===== config.mk =====
export PLATFORM = ihp-sg13g2
export DESIGN_NAME = obi_wb_bridge
export DESIGN_NICKNAME = d
export VERILOG_FILES = /design/src/rtl/obi_wb_bridge.sv
export SDC_FILE = /design/constraint.sdc
export NUM_CORES = 1
export LEC_CHECK = 0
export BUFFER_PORTS_ARGS = -buffer_cell sg13g2_buf_2
export CAP_MARGIN = 20
export CORE_MARGIN = 18
export CORE_UTILIZATION = 52
export CTS_CLUSTER_DIAMETER = 60
export DETAILED_ROUTE_END_ITERATION = 8
export GPL_TIMING_DRIVEN = 0
export PLACE_DENSITY = 0.82
export SETUP_SLACK_MARGIN = 0.3
export SYNTH_ARGS = -nofsm -noshare
export SYNTH_HDL_FRONTEND = slang
export SYNTH_SLANG_ARGS = --single-unit

===== constraint.sdc =====
create_clock -name clk -period 1.45 [get_ports clk]
set_clock_uncertainty 0.2 [all_clocks]
set_input_delay 0.145 -clock clk [delete_from_list [all_inputs] [get_ports clk]]
set_output_delay 0.145 -clock clk [all_outputs]
set_load 0.02 [all_outputs]

===== src/rtl/obi_wb_bridge.sv =====
// OBI request/grant/rvalid to Wishbone classic master bridge with a registered
// request stage, a response FIFO with rready back-pressure, and an optional bus timeout.
module obi_wb_bridge #(
  parameter int ADDR_WIDTH     = 32,
  parameter int DATA_WIDTH     = 32,
  parameter int RSP_DEPTH      = 2,
  parameter int WRITE_RSP      = 1,
  parameter int TIMEOUT_CYCLES = 0
) (
  input  logic                    clk,
  input  logic                    rst_n,
  input  logic                    req_i,
  output logic                    gnt_o,
  input  logic [ADDR_WIDTH-1:0]   addr_i,
  input  logic                    we_i,
  input  logic [DATA_WIDTH/8-1:0] be_i,
  input  logic [DATA_WIDTH-1:0]   wdata_i,
  output logic                    rvalid_o,
  input  logic                    rready_i,
  output logic [DATA_WIDTH-1:0]   rdata_o,
  output logic                    err_o,
  output logic                    wb_cyc_o,
  output logic                    wb_stb_o,
  output logic                    wb_we_o,
  output logic [DATA_WIDTH/8-1:0] wb_sel_o,
  output logic [ADDR_WIDTH-1:0]   wb_adr_o,
  output logic [DATA_WIDTH-1:0]   wb_dat_o,
  input  logic [DATA_WIDTH-1:0]   wb_dat_i,
  input  logic                    wb_ack_i,
  input  logic                    wb_err_i
);

  localparam int SEL_WIDTH = DATA_WIDTH / 8;
  localparam int PTR_W     = (RSP_DEPTH > 1) ? $clog2(RSP_DEPTH) : 1;
  localparam int CNT_W     = $clog2(RSP_DEPTH + 1);
  localparam int TMO_W     = (TIMEOUT_CYCLES > 0) ? $clog2(TIMEOUT_CYCLES + 1) : 1;
  localparam logic [TMO_W-1:0] TMO_LAST = (TIMEOUT_CYCLES > 0) ? TMO_W'(TIMEOUT_CYCLES - 1) : '0;
  localparam logic [CNT_W-1:0] CNT_FULL = CNT_W'(RSP_DEPTH);

  typedef enum logic [0:0] {IDLE = 1'b0, BUS = 1'b1} state_e;

  state_e                  state_q;
  logic                    cyc_q;
  logic                    we_q;
  logic [SEL_WIDTH-1:0]    sel_q;
  logic [ADDR_WIDTH-1:0]   adr_q;
  logic [DATA_WIDTH-1:0]   dat_q;
  logic [TMO_W-1:0]        tmo_q;

  logic [DATA_WIDTH:0]     mem_q [RSP_DEPTH];
  logic [PTR_W-1:0]        wr_ptr_q;
  logic [PTR_W-1:0]        rd_ptr_q;
  logic [CNT_W-1:0]        count_q;

  logic                    hs_s;
  logic                    tmo_hit_s;
  logic                    term_s;
  logic                    rsp_err_s;
  logic [DATA_WIDTH-1:0]   rsp_data_s;
  logic                    push_s;
  logic                    pop_s;
  logic [DATA_WIDTH:0]     head_s;

  function automatic logic [PTR_W-1:0] ptr_inc(input logic [PTR_W-1:0] ptr);
    if (ptr == PTR_W'(RSP_DEPTH - 1)) begin
      return '0;
    end else begin
      return ptr + PTR_W'(1);
    end
  endfunction

  // Grant only from IDLE with a free slot; a same-cycle pop does not count.
  assign gnt_o     = (state_q == IDLE) && (count_q < CNT_FULL);
  assign hs_s      = req_i & gnt_o;
  assign tmo_hit_s = (TIMEOUT_CYCLES > 0) && (tmo_q == TMO_LAST);
  assign term_s    = (state_q == BUS) && (wb_ack_i || wb_err_i || tmo_hit_s);
  // No ack and no err at termination means the timeout fired.
  assign rsp_err_s  = wb_err_i | ~wb_ack_i;
  assign rsp_data_s = (!we_q && wb_ack_i && !wb_err_i) ? wb_dat_i : '0;
  assign push_s     = term_s && (!we_q || (WRITE_RSP != 0));
  assign pop_s      = rvalid_o & rready_i;

  assign wb_cyc_o = cyc_q;
  assign wb_stb_o = cyc_q;
  assign wb_we_o  = we_q;
  assign wb_sel_o = sel_q;
  assign wb_adr_o = adr_q;
  assign wb_dat_o = dat_q;

  assign head_s   = mem_q[rd_ptr_q];
  assign rvalid_o = (count_q != '0);
  assign rdata_o  = rvalid_o ? head_s[DATA_WIDTH:1] : '0;
  assign err_o    = rvalid_o & head_s[0];

  // Request-stage FSM: latch the OBI request and hold the Wishbone cycle until it terminates.
  always_ff @(posedge clk or negedge rst_n) begin
    if (!rst_n) begin
      state_q <= IDLE;
      cyc_q   <= 1'b0;
      we_q    <= 1'b0;
      sel_q   <= '0;
      adr_q   <= '0;
      dat_q   <= '0;
      tmo_q   <= '0;
    end else begin
      case (state_q)
        IDLE: begin
          if (hs_s) begin
            state_q <= BUS;
            cyc_q   <= 1'b1;
            we_q    <= we_i;
            sel_q   <= be_i;
            adr_q   <= addr_i;
            dat_q   <= wdata_i;
            tmo_q   <= '0;
          end
        end
        BUS: begin
          if (term_s) begin
            state_q <= IDLE;
            cyc_q   <= 1'b0;
          end else if (TIMEOUT_CYCLES > 0) begin
            tmo_q <= tmo_q + TMO_W'(1);
          end else begin
            tmo_q <= tmo_q;
          end
        end
        default: begin
          state_q <= IDLE;
          cyc_q   <= 1'b0;
        end
      endcase
    end
  end

  // Response FIFO: {rdata, err} entries, pushed on termination, popped on rvalid & rready.
  always_ff @(posedge clk or negedge rst_n) begin
    if (!rst_n) begin
      wr_ptr_q <= '0;
      rd_ptr_q <= '0;
      count_q  <= '0;
      for (int i = 0; i < RSP_DEPTH; i++) begin
        mem_q[i] <= '0;
      end
    end else begin
      if (push_s) begin
        mem_q[wr_ptr_q] <= {rsp_data_s, rsp_err_s};
        wr_ptr_q        <= ptr_inc(wr_ptr_q);
      end
      if (pop_s) begin
        rd_ptr_q <= ptr_inc(rd_ptr_q);
      end
      case ({push_s, pop_s})
        2'b10:   count_q <= count_q + CNT_W'(1);
        2'b01:   count_q <= count_q - CNT_W'(1);
        default: count_q <= count_q;
      endcase
    end
  end

endmodule


; Word-level counts from Yosys, hierarchy flattened
; Index checks and enable logic that the tools add are counted.
[classes]
add_sub_neg = 4
bitwise_logic = 8
mux = 17
order_cmp = 4
eq_ne = 4
n_reduce_logical = 12
[ops]
columns = op, count
row1 = $mux 33, 4
row2 = $bwmux 66, 1
row3 = $mux 32, 2
row4 = $demux 33 s1, 1
row5 = $mux 1, 6
row6 = $logic_and 1x1->1, 5
row7 = $ge 2x2->1 const B, 2
row8 = $not 1->2, 2
row9 = $pmux 1 s2, 2
row10 = $pmux 2 s2, 1
row11 = $reduce_and 2->1, 2
row12 = $reduce_bool 2->1, 2
row13 = $and 1x1->1, 3
row14 = $add 1x1->1 const B, 2
row15 = $add 2x1->2 const B, 1
row16 = $eq 2x1->1 const B, 1
row17 = $eq 2x2->1 const B, 1
row18 = $logic_not 1->1, 2
row19 = $lt 2x1->1 const B, 1
row20 = $lt 2x2->1 const B, 1
row21 = $ne 2x1->1 const B, 1
row22 = $ne 2x2->1 const B, 1
row23 = $not 1->1, 2
row24 = $sub 2x1->2 const B, 1
row25 = other kinds (2), 2
[totals]
word_cells = 60
in_bits = 107
out_inout_bits = 106
reg_bits = 141

; Longest topological paths before layout
; Gate-level depths: netlist of the first run.
[logic_depth]
ltp_word = 6
mapped_depth = 6
depth_no_buf = 4

; Least setup slack after synthesis of the first run
; Ideal clock, no wire load.
[synth_path]
path_kind = register to register
from = reg count_q[1]
to = reg we_q (netlist: wb_we_o)
setup_slack_ps = 326
setup_time_ps = 119
arrival_ps = 805
required_ps = 1131
period_less_slack_ps = 1124
path_buffers = 2
path_stages_with_launch = 6
cell_sequence = dfrbpq_1 > nor2_1 > nand2_1 > buf_4 > buf_8 > mux2_1
[synth_between]
elab_chain_cells = 4
[synth_lines]
columns = element, line
row1 = "start, declared", 53  ; logic [CNT_W-1:0] count_q;
row2 = "start signal, assigned", 154  ; 2'b10: count_q <= count_q + CNT_W'(1);
row3 = "start signal, assigned", 155  ; 2'b01: count_q <= count_q - CNT_W'(1);
row4 = "start signal, assigned", 156  ; default: count_q <= count_q;
row5 = $lt 2x2->1, 73  ; assign gnt_o = (state_q == IDLE) && (count_q < CNT_FULL);
row6 = $logic_and 1x1->1, 73
row7 = net gnt_o, 13  ; output logic gnt_o,
row8 = $and 1x1->1, 74  ; assign hs_s = req_i & gnt_o;
row9 = $reduce_and 2->1 (no source line), -
row10 = "end signal, assigned", 111  ; we_q <= we_i;
row11 = "end, declared", 44  ; logic we_q;
; The timed path passes the listed nets, and every way through them passes these cells.
; A chain may end at the register's enable or synchronous reset.

; Final worst setup path of the first run
[layout_path]
from = reg rd_ptr_q
to = out rdata_o[11]
[layout_between]
elab_chain_cells = 5
[layout_lines]
columns = element, line
row1 = "start, declared", 52  ; logic [PTR_W-1:0] rd_ptr_q;
row2 = "start signal, assigned", 151  ; rd_ptr_q <= ptr_inc(rd_ptr_q);
row3 = $not 1->2 (not written as such), 90  ; assign head_s = mem_q[rd_ptr_q];
row4 = $mux 33 (not written as such) (3 in a row), 90
row5 = $mux 32, 92  ; assign rdata_o = rvalid_o ? head_s[DATA_WIDTH:1] : '0;
row6 = "end, declared", 20  ; output logic [DATA_WIDTH-1:0] rdata_o,
; Every way passes these cells. The select of a mux whose other input is x is not followed.

==> summary.md, run 1 <==
| Metric | Value |
|---|---|
| Largest fanout on the critical path | `7` |
| Distinct cell type count of the synthesized netlist | `20` |
| Critical path's largest stage delay | `around 0.20 ns` |
| Cell seen most often among critical-path stages | `sg13g2_buf_8` |
| Total length of routed wires | `40100 µm` |
| Post-detailed-route via-to-cell ratio | `about 6.6` |
| Average instance area after synthesis | `23.1 µm²` |
| List of most frequent post-synthesis cells | `sg13g2_dfrbpq_1, sg13g2_mux2_1, sg13g2_nand2_1, sg13g2_inv_1, sg13g2_nand2b_1` |
| Number of antenna violations at the first check in global routing | `0` |
| Sum of negative setup slack | `-2.90 ns` |
| Vias in the first global route | `5989` |
| Outcome | `finished, violations left` |
| Sink count of the clock tree | `roughly 140` |
| Fraction of power spent switching nets | `0.258` |
| Area enclosed by the die boundary | `0.0344 mm²` |
| Violations in the final reports | `fanout limit, setup timing` |
| Reg2reg start | `wb_we_o$_DFFE_PN0P_` |
| Combinational share of power | `0.335` |
| Net Count, Synth | `approximately 610` |
| Drt first-iter violations | `~660` |
| Peak supply drop | `about 0.015 V` |
| Power density cells | `954 mW/mm²` |
| Remaining routing DRC violations | `0` |
| Fraction of layout cells with a size suffix above 1 | `0.443` |
| Maximum count of clock buffers along a single path | `3` |
| Setup repair after global routing missed its margin | `yes` |
| Area added between synthesis and finish | `67.2%` |
| Seq/Total Area, Yosys | `0.594` |
| I/O pin cnt | `213` |
| Overflow left after global routing | `0` |
| H-Tree Depth | `5` |
| Detailed placer's ending HPWL | `about 21000 µm` |
| Hold violation total from the final report | `0` |
| Top-count cell post-synth | `sg13g2_dfrbpq_1` |
| Ratio of final minimum period to clock period | `1.13` |
| Transition time at the pin with the least slew margin | `0.323 ns` |
| Top_reg_cell synth | `sg13g2_dfrbpq_1` |
| Starting density of the core | `0.530` |
| Placeable core area | `0.0219 mm²` |
| Clock power frac | `0.262` |
| Routability-driven placement congestion ratio | `roughly 0.53` |
| Number of cells traversed by the worst hold path | `5` |
| Clk Tree Root Cell | `sg13g2_buf_8` |
| Crit path DAT | `1.30 ns` |
| GR Util Metal3 | `0.167` |
| N_taps | `0` |
| Routing usage on Metal2 | `0.373` |
| Placement row count | `39` |
| Cells on worst reg2reg path | `5` |
| Data required time at the worst endpoint | `1.11 ns` |
| LEAKAGE | `438 nW` |
| CTS tree | `done` |
| R2R Path End | `mem_q[63]$_DFFE_PN0P_` |
| Hold Path Class | `in2reg` |
| Detailed-route via count | `around 6400` |
| MaxCap Viol Count | `0` |
| Pin count of the biggest net entering global routing | `17` |
| WL Metal3 | `around 14000 µm` |
| Port Buffer Count | `212` |
| Startpoint of the lowest-slack hold path | `wb_ack_i` |
| Busiest layer in global routing | `Metal2` |
| Count of yosys warnings during synthesis | `1` |
| Final setup viols | `32` |
| Post-synthesis instance area | `around 0.012 mm²` |
| Power dissipated by switching net loads | `4.78 mW` |
| Internal power of the cells | `13.7 mW` |
| Clock-pin slew on the worst setup and hold paths | `about 0.03 ns` |
| Cell with the largest stage delay on the worst path | `sg13g2_dfrbpq_2` |
| Post-synthesis instance total | `between 500 and 600` |
| Type of the setup path with the least slack | `reg2out` |
| Final WS setup | `-0.196 ns` |
| Kind of end point of the critical path | `output pin` |
| CTS Buf Count | `49` |
| Die extent in y | `between 150 and 200 µm` |
| Remaining number of nets flagged by the antenna check after routing | `0` |
| Headroom to the max-slew limit | `0.871` |
| Clock latency on the worst-skew pair | `0.36 ns` |
| Worst hold slack | `0.0334 ns` |
| Register bit total from synthesis | `141` |
| Metal4 usage | `0.00550` |
| Overall global routing resource usage | `0.130` |
| Final std cell area, no fill | `0.0194 mm²` |
| Total routed wire length on the Metal2 layer | `22800 µm` |
| Horiz. Die Dim | `185 µm` |
| Cell taking the most area after synthesis | `sg13g2_dfrbpq_1` |
| Terminating pin of the worst hold path | `wr_ptr_q$_DFFE_PN0P_` |
| Share of power burned in registers | `0.403` |
| Critical Path Start Type | `flip-flop` |
| DR pass1 iterations | `4` |
| Wire length of the first global-routing pass | `49400 µm` |
| Routed length on Metal4 | `3430 µm` |
| Synth top area cells | `sg13g2_dfrbpq_1, sg13g2_mux2_1, sg13g2_nand2b_1` |
| Antenna diode count | `0` |
| Pins over their fanout limit | `1` |
| Number of max-slew violations in the final report | `0` |
| Final Critical Period | `1.65 ns` |
| Wire per inst | `a little over 40 µm` |
| Reg2reg setup slack | `0.21 ns` |
| Number of nets in the finished design | `1063` |
| Maximum operating frequency | `608 MHz` |
| Cell-by-cell listing of the critical path | `buf_8 > buf_8 > buf_16 > buf_16 > buf_4 > nand2b_1 > a21oi_2 > buf_8` |
| Post-place instance area | `about 0.014 mm²` |
| Area share of the largest cell type after synthesis | `0.594` |
## registers in the layout (all words and copies together) (netlist names)
name / flops
count_q: 2
rd_ptr_q: 1
state_q: 1
wb_sel_o: 4
wb_cyc_o: 1
wb_dat_o: 32
wr_ptr_q: 1
mem_q: 66
wb_adr_o: 32
wb_we_o: 1
## routing by layer
layer	part of all wire	vias up
Metal1	-	2737
Metal2	0.57	3233
Metal3	0.35	390
Metal4	0.085	6
Metal5	0.0011	-
## worst max-delay path by stage
| stage | startpoint | endpoint | slack (ns) | cells past startpoint |
|---|---|---|---|---|
| after floorplan | count_q[1]$_DFFE_PN0P_ | wb_we_o$_DFFE_PN0P_ | 0.33 | 5 |
| after global placement | rst_n | wb_dat_o[12]$_DFFE_PN0P_ | -0.78 | 1 |
| after detailed placement | rd_ptr_q$_DFFE_PN0P_ | rdata_o[0] | -0.16 | 8 |
| after CTS | rd_ptr_q$_DFFE_PN0P_ | rdata_o[1] | -0.06 | 8 |
| after global routing | rd_ptr_q$_DFFE_PN0P_ | rdata_o[11] | -0.23 | 8 |
| final | rd_ptr_q$_DFFE_PN0P_ | rdata_o[11] | -0.20 | 8 |
## layout by cell type (no fill, tap or decap)
master                  n
sg13g2_a21oi_1          6
sg13g2_a21oi_2         27
sg13g2_and4_1           1
sg13g2_buf_1           45
sg13g2_buf_16          41
sg13g2_buf_2          192
sg13g2_buf_4           11
sg13g2_buf_8           93
sg13g2_dfrbpq_1       137
sg13g2_dfrbpq_2         4
sg13g2_dlygate4sd3_1  106
sg13g2_inv_1           47
sg13g2_inv_4            1
sg13g2_mux2_1         129
sg13g2_mux2_2           6
sg13g2_nand2_1         19
sg13g2_nand2_2         22
sg13g2_nand2b_1        31
sg13g2_nand2b_2         4
sg13g2_nand3b_1         1
sg13g2_nor2_1           1
sg13g2_nor2_2           4
sg13g2_nor3_1          10
sg13g2_nor3_2          22
sg13g2_o21ai_1          3
sg13g2_or3_2            1
sg13g2_xnor2_1          3
## cell families after synthesis
kind of cell / count (synthesis) / share of synthesized area
simple gates: 116 / 0.0853
buf+inv: 73 / 0.0767
flops: 141 / 0.594
mux: 135 / 0.212
compound gates: 36 / 0.0281
xor+xnor: 3 / 0.00375
## through the flow
step	setup slack [ns]	utilization	instances	total power [mW]
after detailed placement	-0.156	0.635	769	11.2
after floorplan	0.326	-	504	9.64
after CTS	-0.0596	0.846	948	17.3
final	-0.196	0.886	967	18.5
after global placement	-0.776	0.617	716	10.9
after global routing	-0.235	0.886	967	19.0
## area by class of cell
class / count / area [µm²]
flip-flops and latches: 141 / 6910
repair buffers: 401 / 5520
multi-input cells: 290 / 4240
fillers: 486 / 2510
clock buffers: 49 / 1500
plain buffers: 38 / 987
inverters: 35 / 196
clock inverters: 13 / 70.8
## power by group through the flow
stage / registers [mW] / clock network, mW / logic, mW
2_1_floorplan: 7.63 / 0 / 2.01
3_3_place_gp: 7.31 / 0 / 3.63
3_5_place_dp: 7.35 / 0 / 3.84
4_1_cts: 7.34 / 4.69 / 5.24
5_1_grt: 7.53 / 5.03 / 6.42
6_report: 7.47 / 4.86 / 6.20
## critical path: cells and delay by family, from the launching register on
| family | cells | cell delay, ns |
|---|---|---|
| buffers and inverters | 6 | 0.49 |
| flip-flops | 1 | 0.20 |
| AND/OR/NAND/NOR | 1 | 0.13 |
| AO/OA/AOI/OAI | 1 | 0.13 |
## what timing repair did
| item | 4_1_cts | 5_1_grt |
|---|---|---|
| setup endpoints to repair | 140 | 138 |
| resized for setup | 168 | 76 |
| hold buffers | 106 | 0 |
| pin swaps | 25 | 21 |
| endpoints found under the hold margin | 138 | 0 |
| setup buffers | 11 | 19 |
(Power assumes the default switching activity.)
==> run 2, diff against run 1 <==
- REMOVE_ABC_BUFFERS: unset -> 1
==> run 2 against run 1 <==
Compared with the run above:
- the flow still finishes with violations (fanout limit, setup timing)
- first-iteration DRC count decreased by 17%
- core utilization decreased by 1.1 points
- setup slack improved by 0.15 ns
- combinational power decreased by 3.7%
- non-clock buffer count decreased by 5
- cell area decreased by 1.3%
- die area unchanged
- fmax increased by 9.9%
- clock power about the same
- largest power group unchanged
==> summary.md, run 2 (synthesis gave the netlist of run 1 again) <==
| Metric | Value |
|---|---|
| Pins over their fanout limit | `1` |
| Final setup viols | `10` |
| Maximum count of clock buffers along a single path | `3` |
| Hold violation total from the final report | `0` |
| CTS tree | `done` |
| I/O pin cnt | `213` |
| Ratio of final minimum period to clock period | `1.03` |
| Post-place instance area | `~0.013 mm²` |
| Maximum operating frequency | `roughly 670 MHz` |
| Sink count of the clock tree | `141` |
| Final std cell area, no fill | `0.0192 mm²` |
| Area enclosed by the die boundary | `0.0344 mm²` |
| Number of nets in the finished design | `1058` |
| Total length of routed wires | `37100 µm` |
| Placement row count | `39` |
| R2R Path End | `count_q[1]$_DFFE_PN0P_` |
| Clock-pin slew on the worst setup and hold paths | `0.03 ns` |
| Drt first-iter violations | `~550` |
| Horiz. Die Dim | `185 µm` |
| Placeable core area | `about 0.022 mm²` |
| Remaining number of nets flagged by the antenna check after routing | `0` |
| Overflow left after global routing | `0` |
| Data required time at the worst endpoint | `around 1.1 ns` |
| Outcome | `finished, violations left` |
| Detailed-route via count | `6177` |
| Sum of negative setup slack | `-0.211 ns` |
| Final Critical Period | `1.50 ns` |
| Clk Tree Root Cell | `sg13g2_buf_8` |
| Routability-driven placement congestion ratio | `about 0.51` |
| Type of the setup path with the least slack | `reg2out` |
| Most common cell after layout, fill and taps aside | `sg13g2_buf_2` |
| Vias in the first global route | `5779` |
| Overall global routing resource usage | `0.128` |
| Kind of end point of the critical path | `output pin` |
| Critical Path Start Type | `flip-flop` |
| Violations in the final reports | `fanout limit, setup timing` |
| Remaining routing DRC violations | `0` |
| Detailed placer's ending HPWL | `20500 µm` |
| H-Tree Depth | `5` |
| Worst hold slack | `0.104 ns` |
| Area added between synthesis and finish | `65.1%` |
| Hold Path Class | `in2async` |
| Setup repair after global routing missed its margin | `yes` |
| Number of antenna violations at the first check in global routing | `0` |
| Headroom to the max-slew limit | `0.890` |
| Starting density of the core | `0.530` |
| Number of max-slew violations in the final report | `0` |
| N_taps | `0` |
| Largest fanout on the critical path | `8` |
| Post-detailed-route via-to-cell ratio | `6.42` |
| Power density cells | `between 900 and 1000 mW/mm²` |
| Cells on worst reg2reg path | `9` |
| Fraction of layout cells with a size suffix above 1 | `0.401` |
| Most frequent cells in the layout | `sg13g2_buf_2, sg13g2_dfrbpq_1, sg13g2_mux2_1, sg13g2_dlygate4sd3_1, sg13g2_buf_8` |
| LEAKAGE | `437 nW` |
| Pin count of the biggest net entering global routing | `17` |
| Number of flip-flops under the largest register name | `66` |
| Reg2reg setup slack | `0.12 ns` |
| MaxCap Viol Count | `0` |
| Final WS setup | `-0.0470 ns` |
| Port Buffer Count | `212` |
| Antenna diode count | `0` |
| Transition time at the pin with the least slew margin | `between 0.2 and 0.3 ns` |
| Clock latency on the worst-skew pair | `0.36 ns` |
| Count of filler cells inserted in the layout | `561` |
| Die extent in y | `185 µm` |
| CTS Buf Count | `slightly below 50` |
| DR pass1 iterations | `5` |
| Reg2reg start | `state_q$_DFF_PN0_` |
| Crit path DAT | `1.15 ns` |
| Peak supply drop | `0.0182 V` |
| Wire length of the first global-routing pass | `48300 µm` |
| Wire per inst | `a little under 40 µm` |
| Register with the most flip-flops | `mem_q` |
==> run 2: cell count changes in the layout (fill, tap and decap cells not counted), moves of 5 or more <==
cell | previous run | this run
sg13g2_buf_1 | 45 | 51
sg13g2_buf_4 | 11 | 2
sg13g2_buf_8 | 93 | 88
sg13g2_nand2_1 | 19 | 35
sg13g2_nand2_2 | 22 | 6
sg13g2_nor3_1 | 10 | 27
sg13g2_nor3_2 | 22 | 5
==> run 2: worst max-delay path, stage by stage (launching register included) <==
cell             delay [ns]
sg13g2_dfrbpq_2        0.20
sg13g2_buf_8           0.09
sg13g2_buf_8           0.08
sg13g2_buf_8           0.08
sg13g2_nand2b_1        0.10
sg13g2_a21oi_1         0.10
sg13g2_buf_2           0.13
==> run 2: layout make-up <==
type / count / area, µm² / share of cell area
multi-input combinational: 290 / 4060 / 0.212
timing repair buffer: 434 / 6430 / 0.335
clock inverter: 13 / 70.8 / 0.00369
clock buffer: 49 / 1500 / 0.0784
inverter: 35 / 203 / 0.0106
sequential: 141 / 6910 / 0.360
==> run 2: how the worst max path moves through the flow <==
| stage | start | to | slack [ns] | cells past startpoint |
|---|---|---|---|---|
| 6_report | rd_ptr_q$_DFFE_PN0P_ | rdata_o[25] | -0.05 | 6 |
| 3_3_place_gp | count_q[1]$_DFFE_PN0P_ | wb_adr_o[23]$_DFFE_PN0P_ | -1.49 | 3 |
| 3_5_place_dp | wb_err_i | mem_q[65]$_DFFE_PN0P_ | -0.41 | 7 |
| 2_1_floorplan | count_q[1]$_DFFE_PN0P_ | wb_adr_o[0]$_DFFE_PN0P_ | -1.15 | 3 |
| 5_1_grt | rd_ptr_q$_DFFE_PN0P_ | rdata_o[25] | -0.13 | 6 |
| 4_1_cts | rd_ptr_q$_DFFE_PN0P_ | rdata_o[21] | -0.008 | 6 |
==> run 2: where the power goes <==
group / switching [mW] / total (mW) / internal [mW]
Clock: 1.55 / 4.85 / 3.30
Sequential: 0.543 / 7.44 / 6.89
Combinational: 2.48 / 5.97 / 3.50
==> run 2: what timing repair did <==
| item | 4_1_cts | 5_1_grt |
|---|---|---|
| hold buffers | 105 | 0 |
| endpoints found under the setup margin | 175 | 158 |
| pin swaps | 30 | 12 |
| cloned | 0 | 0 |
| resized for setup | 168 | 95 |
| setup buffers | 23 | 18 |
| endpoints found under the hold margin | 138 | 0 |
==> run 2: routing by layer <==
metal | vias up | wire length, µm | global-route usage
Metal1 | 2729 | - | -
Metal2 | 3068 | 22300 | 0.391
Metal3 | 378 | 11900 | 0.146
Metal4 | 2 | 2890 | 0.00327
Metal5 | - | 19 | 0
==> run 2: metrics by stage <==
step | std cells | setup slack [ns] | power, mW | utilization
2_1_floorplan | 466 | -1.15 | 9.46 | -
3_3_place_gp | 678 | -1.49 | 10.8 | 0.585
3_5_place_dp | 754 | -0.411 | 10.8 | 0.611
4_1_cts | 944 | -0.00783 | 17.0 | 0.821
5_1_grt | 962 | -0.125 | 18.8 | 0.875
6_report | 962 | -0.0470 | 18.3 | 0.875
==> run 3, diff against run 2 <==
- CORE_MARGIN: 18 -> 35
==> run 3 against run 2 <==
Compared with the run above:
- the flow still finishes with violations (fanout limit, setup timing)
- hold slack got worse by 0.072 ns
- critical path depth is the same
- power fell by 0.63%
- fmax decreased by 1.6%
- clock power hardly changed
- flip-flop and latch count stayed put
- final cell count decreased by 0.10%
- count of clock-buffer cells in the layout unchanged
- die area grew 40%
- sequential share of layout area is 0.23 points higher
- non-clock buffer count fell by 1
- cell area shrank 0.62%
- highest routed layer is now Metal4
==> summary.md, run 3 (synthesis gave the netlist of run 1 again) <==
| Metric | Value |
|---|---|
| Outcome | `finished, violations left` |
| Violations in the final reports | `fanout limit, setup timing` |
| Setup repair after global routing missed its margin | `yes` |
| Count of filler cells inserted in the layout | `490` |
| Final Critical Period | `around 1.5 ns` |
| CTS tree | `done` |
| Detailed-route via count | `6056` |
| Cells on worst reg2reg path | `8` |
| Depth of the critical timing path with buffers and inverters included | `6` |
| Cell class contributing the biggest share of worst-path delay | `buffers and inverters` |
| Overall global routing resource usage | `0.100` |
| LEAKAGE | `around 420 nW` |
| Most common cell after layout, fill and taps aside | `sg13g2_buf_2` |
| Area added between synthesis and finish | `64.1%` |
| Peak supply drop | `~0.0095 V` |
| Fraction of layout cells with a size suffix above 1 | `0.396` |
| Buf+Inv Stages, Crit Path | `4` |
| Total Power Consumption | `approximately 18 mW` |
| Wire length of the first global-routing pass | `52900 µm` |
| Type of the setup path with the least slack | `reg2out` |
| Pin count of the biggest net entering global routing | `17` |
| Worst hold slack | `roughly 0.033 ns` |
| Multi-input gate area in the final layout | `0.00399 mm²` |
| Final std cell area, no fill | `0.0191 mm²` |
| Hold Path Class | `in2reg` |
| Number of nets in the finished design | `roughly 1100` |
| Clk Tree Root Cell | `sg13g2_buf_8` |
| Hold violation total from the final report | `0` |
| Clock-pin slew on the worst setup and hold paths | `0.03 ns` |
| Ratio of final minimum period to clock period | `1.05` |
| Power density cells | `around 950 mW/mm²` |
| Maximum operating frequency | `658 MHz` |
| I/O pin cnt | `213` |
| Number of flip-flops under the largest register name | `66` |
| Number of max-slew violations in the final report | `0` |
| Transition time at the pin with the least slew margin | `0.285 ns` |
| Critical Path Start Type | `flip-flop` |
| Reg2reg setup slack | `0.19 ns` |
| Data required time at the worst endpoint | `1.11 ns` |
| MaxCap Viol Count | `0` |
| Post-place instance area | `0.0134 mm²` |
| Cell-by-cell listing of the critical path | `buf_8 > buf_16 > buf_16 > nand2b_1 > a21oi_2 > buf_8` |
| Post-detailed-route via-to-cell ratio | `6.30` |
| Total length of routed wires | `41100 µm` |
| Maximum count of clock buffers along a single path | `3` |
| Area enclosed by the die boundary | `0.0482 mm²` |
| Port Buffer Count | `around 210` |
| Cell with the largest stage delay on the worst path | `sg13g2_dfrbpq_2` |
| Overflow left after global routing | `0` |
| Most frequent cells in the layout | `sg13g2_buf_2, sg13g2_dfrbpq_1, sg13g2_mux2_1, sg13g2_dlygate4sd3_1, sg13g2_buf_8` |
| Number of cells traversed by the worst hold path | `5` |
| Kind of end point of the critical path | `output pin` |
| Wire per inst | `42.7 µm` |
| Die extent in y | `219 µm` |
| Placement row count | `38` |
| Sink count of the clock tree | `about 140` |
| Remaining routing DRC violations | `0` |
| Placeable core area | `between 0.02 and 0.025 mm²` |
| Antenna diode count | `0` |
| H-Tree Depth | `5` |
| Detailed placer's ending HPWL | `23500 µm` |
| Remaining number of nets flagged by the antenna check after routing | `0` |
| Final setup viols | `14` |
| CTS Buf Count | `49` |
| Register with the most flip-flops | `mem_q` |
| N_taps | `0` |
| Headroom to the max-slew limit | `0.886` |
| Horiz. Die Dim | `219 µm` |
| Final WS setup | `-0.0708 ns` |
| Clock latency on the worst-skew pair | `0.36 ns` |
| Drt first-iter violations | `493` |
| Crit path DAT | `1.18 ns` |
| Largest fanout on the critical path | `8` |
| Number of antenna violations at the first check in global routing | `0` |
| Starting density of the core | `0.542` |
| Sequential cell area | `between 0.006 and 0.007 mm²` |
| Vias in the first global route | `6127` |
| Pins over their fanout limit | `1` |
| DR pass1 iterations | `4` |
| Routability-driven placement congestion ratio | `0.626` |
| Critical path's largest stage delay | `approximately 0.22 ns` |
-- run 3: cell types whose count changed in the layout (fill, tap and decap cells not counted), sizes merged --
cell | before | now
dlygate4sd3 | 105 | 104
buf | 378 | 377
dlygate4sd2 | 0 | 1
-- run 3: final timing paths --
kind | start | to
max in group asynchronous | rst_n | wb_adr_o[1]$_DFFE_PN0P_
setup / recovery | rd_ptr_q$_DFFE_PN0P_ | rdata_o[12]
setup reg to reg | count_q[1]$_DFFE_PN0P_ | wb_dat_o[0]$_DFFE_PN0P_
min in group asynchronous | rst_n | wb_dat_o[5]$_DFFE_PN0P_
hold / removal | wb_err_i | wr_ptr_q$_DFFE_PN0P_
hold reg to reg | wr_ptr_q$_DFFE_PN0P_ | wr_ptr_q$_DFFE_PN0P_
-- run 3: layer usage --
| metal | GRT usage | routed length (µm) |
|---|---|---|
| Metal5 | 0.000718 | 0 |
| Metal4 | 0.00454 | 2540 |
| Metal3 | 0.153 | 17200 |
| Metal2 | 0.252 | 21300 |
-- run 3: worst min-delay path, stage by stage --
cell and delay, ns:
sg13g2_buf_2 0.07, sg13g2_o21ai_1 0.10, sg13g2_buf_1 0.09, sg13g2_buf_1 0.08, sg13g2_xnor2_1 0.06
-- run 3: through the flow --
step | instances | util | TNS [ns] | setup WS (ns)
global placement | 678 | 0.599 | -258.53 | -1.45
floorplan | 466 | - | -88.77 | -1.15
CTS | 946 | 0.842 | -0.205 | -0.0257
detailed placement | 756 | 0.625 | -16.07 | -0.262
finish | 961 | 0.889 | -0.370 | -0.0708
global route | 961 | 0.889 | -2.37 | -0.129
-- run 3: final cells by class --
type | count | share of cell area
multi-input combinational | 290 | 0.209
clock buffer | 49 | 0.0789
sequential | 141 | 0.363
timing repair buffer | 433 | 0.335
inverter | 35 | 0.0107
clock inverter | 13 | 0.00371
-- run 3: timing repair --
action	in CTS	in global routing
gates cloned	0	0
resized for setup	174	85
endpoints found under the hold margin	139	0
setup buffers	23	15
pin swaps	18	9
endpoints found under the setup margin	166	147
hold buffers	105	0
-- run 3: power breakdown --
group	switching [mW]	internal, mW
combinational	2.50	3.32
clock	1.56	3.30
sequential	0.578	6.90
